===== src/rtl/core_seq.sv =====
// rtl/core_seq.sv - multi-cycle RV32I sequencer: FETCH/DECODE/EXEC/MEM/WB over one unified memory port
// Optional: `CORE_SEQ_TIMEOUT_EN adds a per-access mem_ready watchdog with sticky bus_err.
`ifndef RDSRC_MEM
`define RDSRC_MEM 2'd1
`endif

module core_seq #(
  parameter int CNT_W       = 32,
  parameter int MEM_TIMEOUT = 255
) (
  input  logic             clk,
  input  logic             rst_n,
  input  logic             run,
  input  logic             cu_pc_write,
  input  logic             cu_rd_write,
  input  logic [1:0]       cu_rd_write_src,
  input  logic             cu_mem_write,
  input  logic             mem_ready,
  output logic             mem_req,
  output logic             mem_we,
  output logic             mem_addr_sel,
  output logic             ir_load,
  output logic             mdr_load,
  output logic             pc_en,
  output logic             rd_en,
  output logic             busy,
  output logic [CNT_W-1:0] instret,
  output logic             bus_err
);

  typedef enum logic [2:0] {
    IDLE   = 3'd0,
    FETCH  = 3'd1,
    DECODE = 3'd2,
    EXEC   = 3'd3,
    MEM    = 3'd4,
    WB     = 3'd5
  } state_t;

  state_t state, state_nxt;
  logic   is_load;
  logic   mem_op;
  logic   timeout;

  // cu_pc_write only steers next-PC selection in the datapath
  logic   unused_pc_write;
  assign unused_pc_write = cu_pc_write;

  assign is_load = (cu_rd_write_src == `RDSRC_MEM);
  assign mem_op  = cu_mem_write | is_load;

`ifdef CORE_SEQ_TIMEOUT_EN
  localparam int WAIT_W = $clog2(MEM_TIMEOUT + 1);

  logic [WAIT_W-1:0] wait_cnt;
  logic              in_access;
  logic              bus_err_q;

  assign in_access = (state == FETCH) || (state == MEM);
  assign timeout   = in_access && !mem_ready && (wait_cnt == WAIT_W'(MEM_TIMEOUT - 1));
  assign bus_err   = bus_err_q;

  // Counter is cleared outside an access, so it restarts on every FETCH/MEM entry
  always_ff @(posedge clk or negedge rst_n) begin
    if (!rst_n) begin
      wait_cnt  <= '0;
      bus_err_q <= 1'b0;
    end else begin
      if (!in_access || mem_ready || timeout)
        wait_cnt <= '0;
      else
        wait_cnt <= wait_cnt + WAIT_W'(1);
      if (timeout)
        bus_err_q <= 1'b1;
    end
  end
`else
  localparam int UNUSED_MEM_TIMEOUT = MEM_TIMEOUT;

  assign timeout = 1'b0;
  assign bus_err = 1'b0;
`endif

  always_ff @(posedge clk or negedge rst_n) begin
    if (!rst_n)
      state <= IDLE;
    else
      state <= state_nxt;
  end

  always_comb begin
    state_nxt = state;
    case (state)
      IDLE:    if (run && !bus_err) state_nxt = FETCH;
      FETCH: begin
        if (mem_ready)    state_nxt = DECODE;
        else if (timeout) state_nxt = IDLE;
      end
      DECODE:  state_nxt = EXEC;
      EXEC:    state_nxt = mem_op ? MEM : WB;
      MEM: begin
        if (mem_ready)    state_nxt = WB;
        else if (timeout) state_nxt = IDLE;
      end
      WB:      state_nxt = run ? FETCH : IDLE;
      default: state_nxt = IDLE;
    endcase
  end

  // Decoder enables are gated so each only reaches the datapath in its own stage
  always_comb begin
    mem_req      = 1'b0;
    mem_we       = 1'b0;
    mem_addr_sel = 1'b0;
    ir_load      = 1'b0;
    mdr_load     = 1'b0;
    pc_en        = 1'b0;
    rd_en        = 1'b0;
    case (state)
      FETCH: begin
        mem_req = 1'b1;
        ir_load = mem_ready;
      end
      MEM: begin
        mem_req      = 1'b1;
        mem_addr_sel = 1'b1;
        mem_we       = cu_mem_write;
        mdr_load     = mem_ready & is_load & ~cu_mem_write;
      end
      WB: begin
        pc_en = 1'b1;
        rd_en = cu_rd_write;
      end
      default: ;
    endcase
  end

  assign busy = (state != IDLE);

  always_ff @(posedge clk or negedge rst_n) begin
    if (!rst_n)
      instret <= '0;
    else if (state == WB)
      instret <= instret + CNT_W'(1);
  end

endmodule


===== config.mk =====
export PLATFORM = asap7
export DESIGN_NAME = core_seq
export DESIGN_NICKNAME = d
export VERILOG_FILES = /design/src/rtl/core_seq.sv
export SDC_FILE = /design/constraint.sdc
export NUM_CORES = 1
export LEC_CHECK = 0
export ABC_AREA = 1
export BUFFER_PORTS_ARGS = -buffer_cell BUFx2_ASAP7_75t_R
export CORE_AREA = 2 2 11.9 9.2
export CORNER = TC
export CTS_CLUSTER_SIZE = 14
export DETAILED_ROUTE_END_ITERATION = 6
export DIE_AREA = 0 0 13.9 11.2
export PLACE_DENSITY = 0.78
export SLEW_MARGIN = 20
export SYNTH_ARGS = -nofsm -noshare
export SYNTH_HDL_FRONTEND = slang
export SYNTH_SLANG_ARGS = --single-unit

===== constraint.sdc =====
# times in ps, capacitances in fF
create_clock -name clk -period 440 [get_ports clk]
set_input_delay 44 -clock clk [delete_from_list [all_inputs] [get_ports clk]]
set_output_delay 44 -clock clk [all_outputs]
set_load 1 [all_outputs]

==> flow_summary.toml, run 1 <==
[outcome]
status = "complete, no violations"

[clock_tree]
postCtsSetupBuffers = 0
path_clk_slew_ps = 36
cts_resized = 0
htreeDepth = 2
clockBufferDepth = 2
cts_sinks = 35
clk_latency_ps = 54
cts_root_buffer = "BUFx2"
cts_hold_buf = 0
numCtsBuffers = 5
cts_tree = "done"

[final_layout]
n_antenna_cell = 0
register_area_sq_um = 13.3
multi_input_area_sq_um = 20.7
fillers = 418
finalNetCount = 368
final_common_cell = "NOR2x1"
areaGrowthSynthToFinish_pct = 19.3
drive_gt1_frac = 0.269
layout_common_cells = "NOR2x1 (62), BUFx2 (52), INVx1 (49)"

[sta]
period_share = 0.744
rsz0062_at_grt = "no"
fin_skew_ps = 5.86
finalMaxSlewViolations = 0
period_needed_ps = 327
finalSetupViolations = 0
slew_headroom = 0.500
clock.fmax_ghz = 3.06
worst_pin_slew_ps = 160
setup_tns_ps = 0
hold_viol = 0

[logic_synthesis]
synth_seq_cells = 35
yosysSeqAreaShare = 0.362
syn_inst = 273
synth_area_per_cell_sq_um = 0.134
netlist_area_sq_um = 36.7
synth_top_area_frac = 0.362
synth.largest_area_cell = "DFFASRHQNx1"
synthTopCellsByArea = "DFFASRHQNx1 (36%), NOR2x1 (15%), XOR2x2 (8.3%)"
synth.distinct_cells = 28
yosysWarnings = 1

[place]
port_buffers = 47
globalplace.congestion = 0.569
post-dp-hpwl_microns = 586

[route]
route.detailed.wl_per_inst_microns = 1.70
wirelength_microns = 701
drt-pass1-iter-count = 3
post_drt_via_cell_ratio = 5.81
drt_iter0_drc = 40
route.m3.wl_microns = 327
remaining_drc_errors = 0
ant_nets = 0
dr_wl_m4_microns = 64
vias = 2392
drt-m2-wl_microns = 279

[worst_setup_path]
startpoint = "state[2]"
worstSetupStartpointType = "flop"
endpoint_kind = "output pin"
worstPathRequired_ps = 396
cp.arrival_ps = 283
worstSetupPathType = "reg -> out"
reg2reg_from = "state[0]"
crit_fanout = 6

[floorplanning]
dieWidth_microns = 13.9
dieArea_sq_um = 156
initial_core_util = 0.531
rows = 26
io_pins = 50
coreArea_sq_um = 69.0
die_h_microns = 11.2

[worst_hold_path]
hp-class = "in -> async"

[pwr]
power_uw = 229
vdd_drop_max_uv = 1550
cellPowerDensity_mw_per_mm2 = 5240
leakagePower_nw = 28.7

[run]
max-cap-violations = 0

[grt]
grt_start_max_net_pins = 36
overflow = 0
grt_pass1_wl_microns = 1120
grt_pass1_vias = 2300
grt_use_total = 0.0562
-- power by group --
group	switching, mW	internal (mW)	total, mW	leakage, nW
registers	0.0155	0.0697	0.0852	5.08
clock network	0.0332	0.0278	0.0610	0.921
logic	0.0470	0.0361	0.0832	22.7
total	0.0958	0.134	0.229	28.7
-- final cells by class --
class,instances,share of cell area
Clock inverter,1,0.00200
Tap cell,52,0.0347
Inverter,53,0.0557
Clock buffer,7,0.0163
Tie cell,36,0.0360
Sequential cell,35,0.303
Timing Repair Buffer,47,0.0783
Multi-Input combinational cell,181,0.474
-- stage by stage --
stage	setup WS, ps	std cells	hold WS, ps	instance area, sq um	utilization
2_1_floorplan	170	307	22.8	38.1	-
3_3_place_gp	152	404	70.0	42.9	0.622
3_5_place_dp	146	404	71.1	42.9	0.622
4_1_cts	112	412	16.3	43.7	0.634
5_1_grt	102	412	19.0	43.7	0.634
6_report	113	412	12.4	43.7	0.634
-- layer usage --
metal,vias to the layer above,GRT usage,part of all wire
M3,110,0.108,0.47
M1,941,-,-
M2,1309,0.124,0.40
M6,0,0,0
M4,32,0.0247,0.091
M7,-,0,0
M5,0,0.0183,0.041
-- state kept, by name, indices dropped and copies added, names as in the netlist --
signal / cells
state: 3
instret: 32
-- logic make-up after synthesis --
logic type      share of synthesized area
simple gates                        0.414
buf+inv                            0.0704
flops                               0.362
xor+xnor                            0.107
compound gates                     0.0442
other cells                       0.00239
-- synthesized netlist by cell type (all sizes together) --
library cell,instances
DFFASRHQN,35
AOI21,7
BUF,2
TIEHI,1
NAND2,35
OA21,3
INV,53
OR4,1
OR2,2
AO21,3
AND3,5
TIELO,1
XOR2,24
OAI21,2
NOR3,9
OR3,1
AND5,1
NAND3,18
AND2,5
NOR2,65
-- worst max-delay path, stage by stage, from the launching register on --
cell,delay [ps]
DFFASRHQNx1,92
INVx3,28
AND3x1,44
AND5x1,44
BUFx2,20
-- final timing paths --
path,depth (start not counted),slack [ps],end
setup / recovery,4,113,mdr_load
hold / removal,1,12,instret[25]
setup reg to reg,5,144,instret[28]
hold reg to reg,1,70,instret[26]
max in group asynchronous,1,391,state[2]
min in group clk,4,20,state[0]
Note: power is estimated with default switching activity, not from simulation.
==> run 2, diff against run 1 <==
clock period = 315 ps   (was 440 ps; I/O delays follow)
==> run 2 against run 1 <==
Wire length is 4.7% lower. Critical path type unchanged. Via count is 2.2% lower. Combinational power is 50% higher. Clock skew is 0.70 ps higher. Register-to-register slack worse by 100 ps.
==> flow_summary.toml, run 2 (synthesized netlist as in run 1, its figures left out) <==
[place]
port_buffers = 47
globalplace.congestion = 0.565
post-dp-hpwl_microns = 569

[pwr]
seqPwrFrac = 0.369
vdd_drop_max_uv = 1940
cellPowerDensity_mw_per_mm2 = 7050
combPwrFrac = 0.407
leakagePower_nw = 28.6
p_switching_uw = 137
clkPwrFrac = 0.224
power_uw = 308
switching_share = 0.443
p_int_uw = 172

[floorplanning]
io_pins = 50
dieWidth_microns = 13.9
initial_core_util = 0.531
die_h_microns = 11.2
coreArea_sq_um = 69.0
rows = 26
dieArea_sq_um = 156

[final_layout]
n_antenna_cell = 0
layout_common_cells = "NOR2x1 (62), BUFx2 (52), INVx1 (49)"
largest_register_ffs = 32
final_common_cell = "NOR2x1"
regMostFlops = "instret"
areaGrowthSynthToFinish_pct = 19.3
top_regs = "instret: 32 flops, state: 3 flops"
drive_gt1_frac = 0.273
final_util = 0.634
finalNetCount = 370

[route]
remaining_drc_errors = 0
route.detailed.wl_per_inst_microns = 1.61
dr_wl_m4_microns = 67
drt_iter0_drc = 52
post_drt_via_cell_ratio = 5.65
ant_nets = 0
wirelength_microns = 668
drt-pass1-iter-count = 4
drt-m2-wl_microns = 274
vias = 2340
route.m3.wl_microns = 306

[clock_tree]
htreeDepth = 2
cts_resized = 0
cts_tree = "done"
cts_hold_buf = 0
clockBufferDepth = 2
cts_sinks = 35
postCtsSetupBuffers = 0
cts_root_buffer = "BUFx2"
path_clk_slew_ps = 35
clk_latency_ps = 55
numCtsBuffers = 5

[sta]
period_needed_ps = 303
worst_pin_slew_ps = 158
slew_headroom = 0.505
fin_skew_ps = 6.57
finalMaxSlewViolations = 0
rsz0062_at_grt = "no"
hold_viol = 0
setup_tns_ps = 0
finalSetupViolations = 0
clock.fmax_ghz = 3.30
period_share = 0.963

[grt]
grt_pass1_vias = 2196
grt_use_total = 0.0540
overflow = 0
grt_start_max_net_pins = 36
grt_pass1_wl_microns = 1090

[worst_setup_path]
cp.arrival_ps = 272
endpoint_kind = "output pin"
worstRegToRegCells = 4
worstPathRequired_ps = 284
crit_fanout = 6
reg2reg_from = "state[1]"
worstSetupPathType = "reg -> out"
r2r-end = "instret[28]"
worstSetupStartpointType = "flop"
rrSetupSlack_ps = 39

[run]
max-cap-violations = 0

[worst_hold_path]
hp-class = "in -> async"

[outcome]
status = "complete, no violations"
run 2: metal layers:
layer / share of wire / up-vias / track usage
M2: 0.41 / 1241 / 0.125
M3: 0.46 / 120 / 0.101
M6: 0 / 0 / 0
M7: 0 / - / 0
M5: 0.030 / 0 / 0.0127
M1: - / 947 / -
M4: 0.10 / 32 / 0.0242
run 2: power by group through the flow:
stage	registers, mW	clock network (mW)	logic [mW]
after detailed placement	0.117	0	0.126
after global placement	0.116	0	0.125
final	0.114	0.0690	0.125
after global routing	0.115	0.0736	0.132
after CTS	0.114	0.0703	0.127
after floorplan	0.120	0	0.0892
run 2: worst max-delay path by stage:
stage,startpoint,endpoint,slack [ps],cells after the start
after global placement,state[1],instret[28],46,4
after global routing,state[0],mdr_load,2,4
after detailed placement,state[1],instret[28],40,4
after floorplan,state[0],instret[20],45,5
after CTS,state[0],mdr_load,10,4
final,state[0],mdr_load,12,4
run 2: per-stage QoR:
step	cell area [sq um]	hold slack (ps)	setup slack, ps	instances
final	43.7	0.903	11.8	414
after global routing	43.7	3.43	2.23	414
after CTS	43.7	2.34	10.2	414
after detailed placement	43.1	65.3	40.0	406
after global placement	43.1	65.3	45.8	406
after floorplan	38.1	10.3	45.0	307
run 2: layout make-up:
type | instances | area [sq um]
clock buffers | 5 | 0.365
multi-input cells | 181 | 20.7
tie cells | 36 | 1.57
flip-flops and latches | 35 | 13.3
well taps | 52 | 1.52
repair buffers | 49 | 3.60
inverters | 53 | 2.43
clock inverters | 3 | 0.233
fillers | 406 | 25.3
run 2: critical path, cell delays in order (launching register included):
cell and delay (ps):
DFFASRHQNx1 79, BUFx3 33, AND3x1 41, AND5x1 44, BUFx2 20
==> run 3, diff against run 2 <==
HOLD_SLACK_MARGIN = 5.0   (was unset)
==> run 3 against run 2 <==
Wire length up 0.75%. Setup slack worse by 1.0 ps. Core utilization up 0.21 points. Clock power about the same. Register-to-register slack about the same.
==> flow_summary.toml, run 3 (synthesized netlist as in run 1, its figures left out) <==
[worst_setup_path]
startpoint = "state[0]"
endpoint_kind = "output pin"
reg2reg_from = "state[1]"
worstSetupPathType = "reg -> out"
worstRegToRegCells = 4
crit_fanout = 6
worstPathRequired_ps = 284
rrSetupSlack_ps = 39
r2r-end = "instret[28]"
cp.arrival_ps = 273
worstSetupStartpointType = "flop"

[worst_hold_path]
hold_end = "state[0]"
hp-class = "in -> reg"
hold_start = "cu_rd_write_src[0]"
hold_depth = 5

[route]
drt-pass1-iter-count = 2
remaining_drc_errors = 0
post_drt_via_cell_ratio = 5.78
route.detailed.wl_per_inst_microns = 1.62
vias = 2404
wirelength_microns = 673
drt_iter0_drc = 38
ant_nets = 0

[clock_tree]
cts_resized = 0
clockBufferDepth = 2
clk_latency_ps = 55
cts_tree = "done"
postCtsSetupBuffers = 0
cts_sinks = 35
cts_root_buffer = "BUFx2"
htreeDepth = 2
cts_hold_buf = 2
path_clk_slew_ps = 35
numCtsBuffers = 5

[place]
globalplace.congestion = 0.565
pre_cts_slack_ps = 40.0
port_buffers = 47
post-dp-hpwl_microns = 569

[pwr]
leakagePower_nw = 28.8
vdd_drop_max_uv = 1940
power_uw = 308
cellPowerDensity_mw_per_mm2 = 7030

[grt]
grt_pass1_vias = 2210
grt_start_max_net_pins = 36
grt_pass1_wl_microns = 1090
grt_use_total = 0.0541
overflow = 0

[final_layout]
final_common_cell = "NOR2x1"
largest_register_ffs = 32
areaGrowthSynthToFinish_pct = 19.7
finalNetCount = 372
fillers = 406
drive_gt1_frac = 0.277
n_antenna_cell = 0
regMostFlops = "instret"
layout_common_cells = "NOR2x1 (62), BUFx2 (54), INVx1 (49)"
top_regs = "instret: 32 flops, state: 3 flops"

[sta]
setup_ws_ps = 10.8
worst_pin_slew_ps = 159
period_share = 0.966
slew_headroom = 0.504
hold_viol = 0
finalMaxSlewViolations = 0
finalSetupViolations = 0
rsz0062_at_grt = "no"
clock.fmax_ghz = 3.29
period_needed_ps = 304
fin_skew_ps = 6.36
setup_tns_ps = 0

[outcome]
status = "complete, no violations"

[floorplanning]
coreArea_sq_um = 69.0
initial_core_util = 0.531
rows = 26
die_h_microns = 11.2
io_pins = 50
dieWidth_microns = 13.9
dieArea_sq_um = 156

[run]
max-cap-violations = 0
## run 3: cell count changes in the layout (fill, tap and decap cells not counted), sizes merged
cell  delta
BUF      +2
## run 3: per-layer routing
metal  global-route usage  wire, microns
M2                  0.125            273
M6                      0              0
M3                  0.102            310
M4                 0.0247             71
M5                 0.0122             18
M7                      0              0
## run 3: cell type report
class	count	area [sq um]	area share
clock buffers	5	0.365	0.00831
flip-flops and latches	35	13.3	0.303
tie cells	36	1.57	0.0359
multi-input cells	181	20.7	0.472
well taps	52	1.52	0.0346
clock inverters	3	0.233	0.00532
inverters	53	2.43	0.0555
repair buffers	51	3.75	0.0854
## run 3: worst max-delay path: stages, from the launching register on
cell         delay, ps
DFFASRHQNx1         79
BUFx3               33
AND3x1              41
AND5x1              45
BUFx2               20
## run 3: how the worst max path moves through the flow
stage	endpoint	cells after the start
after detailed placement	instret[28]	4
after global placement	instret[28]	4
final	mdr_load	4
after CTS	mdr_load	4
after global routing	mdr_load	4
after floorplan	instret[20]	5
## run 3: report_power, final
group	total, mW	switching [mW]	internal, mW
Sequential	0.114	0.0165	0.0973
Combinational	0.126	0.0715	0.0542
Clock	0.0689	0.0486	0.0204
Total	0.308	0.137	0.172
## run 3: metrics by stage
step	instances	utilization	hold WS [ps]	area (sq um)
after detailed placement	406	0.625	65.3	43.1
after CTS	416	0.636	13.7	43.9
after global routing	416	0.636	13.6	43.9
after floorplan	307	-	10.3	38.1
after global placement	406	0.625	65.3	43.1
final	416	0.636	15.5	43.9
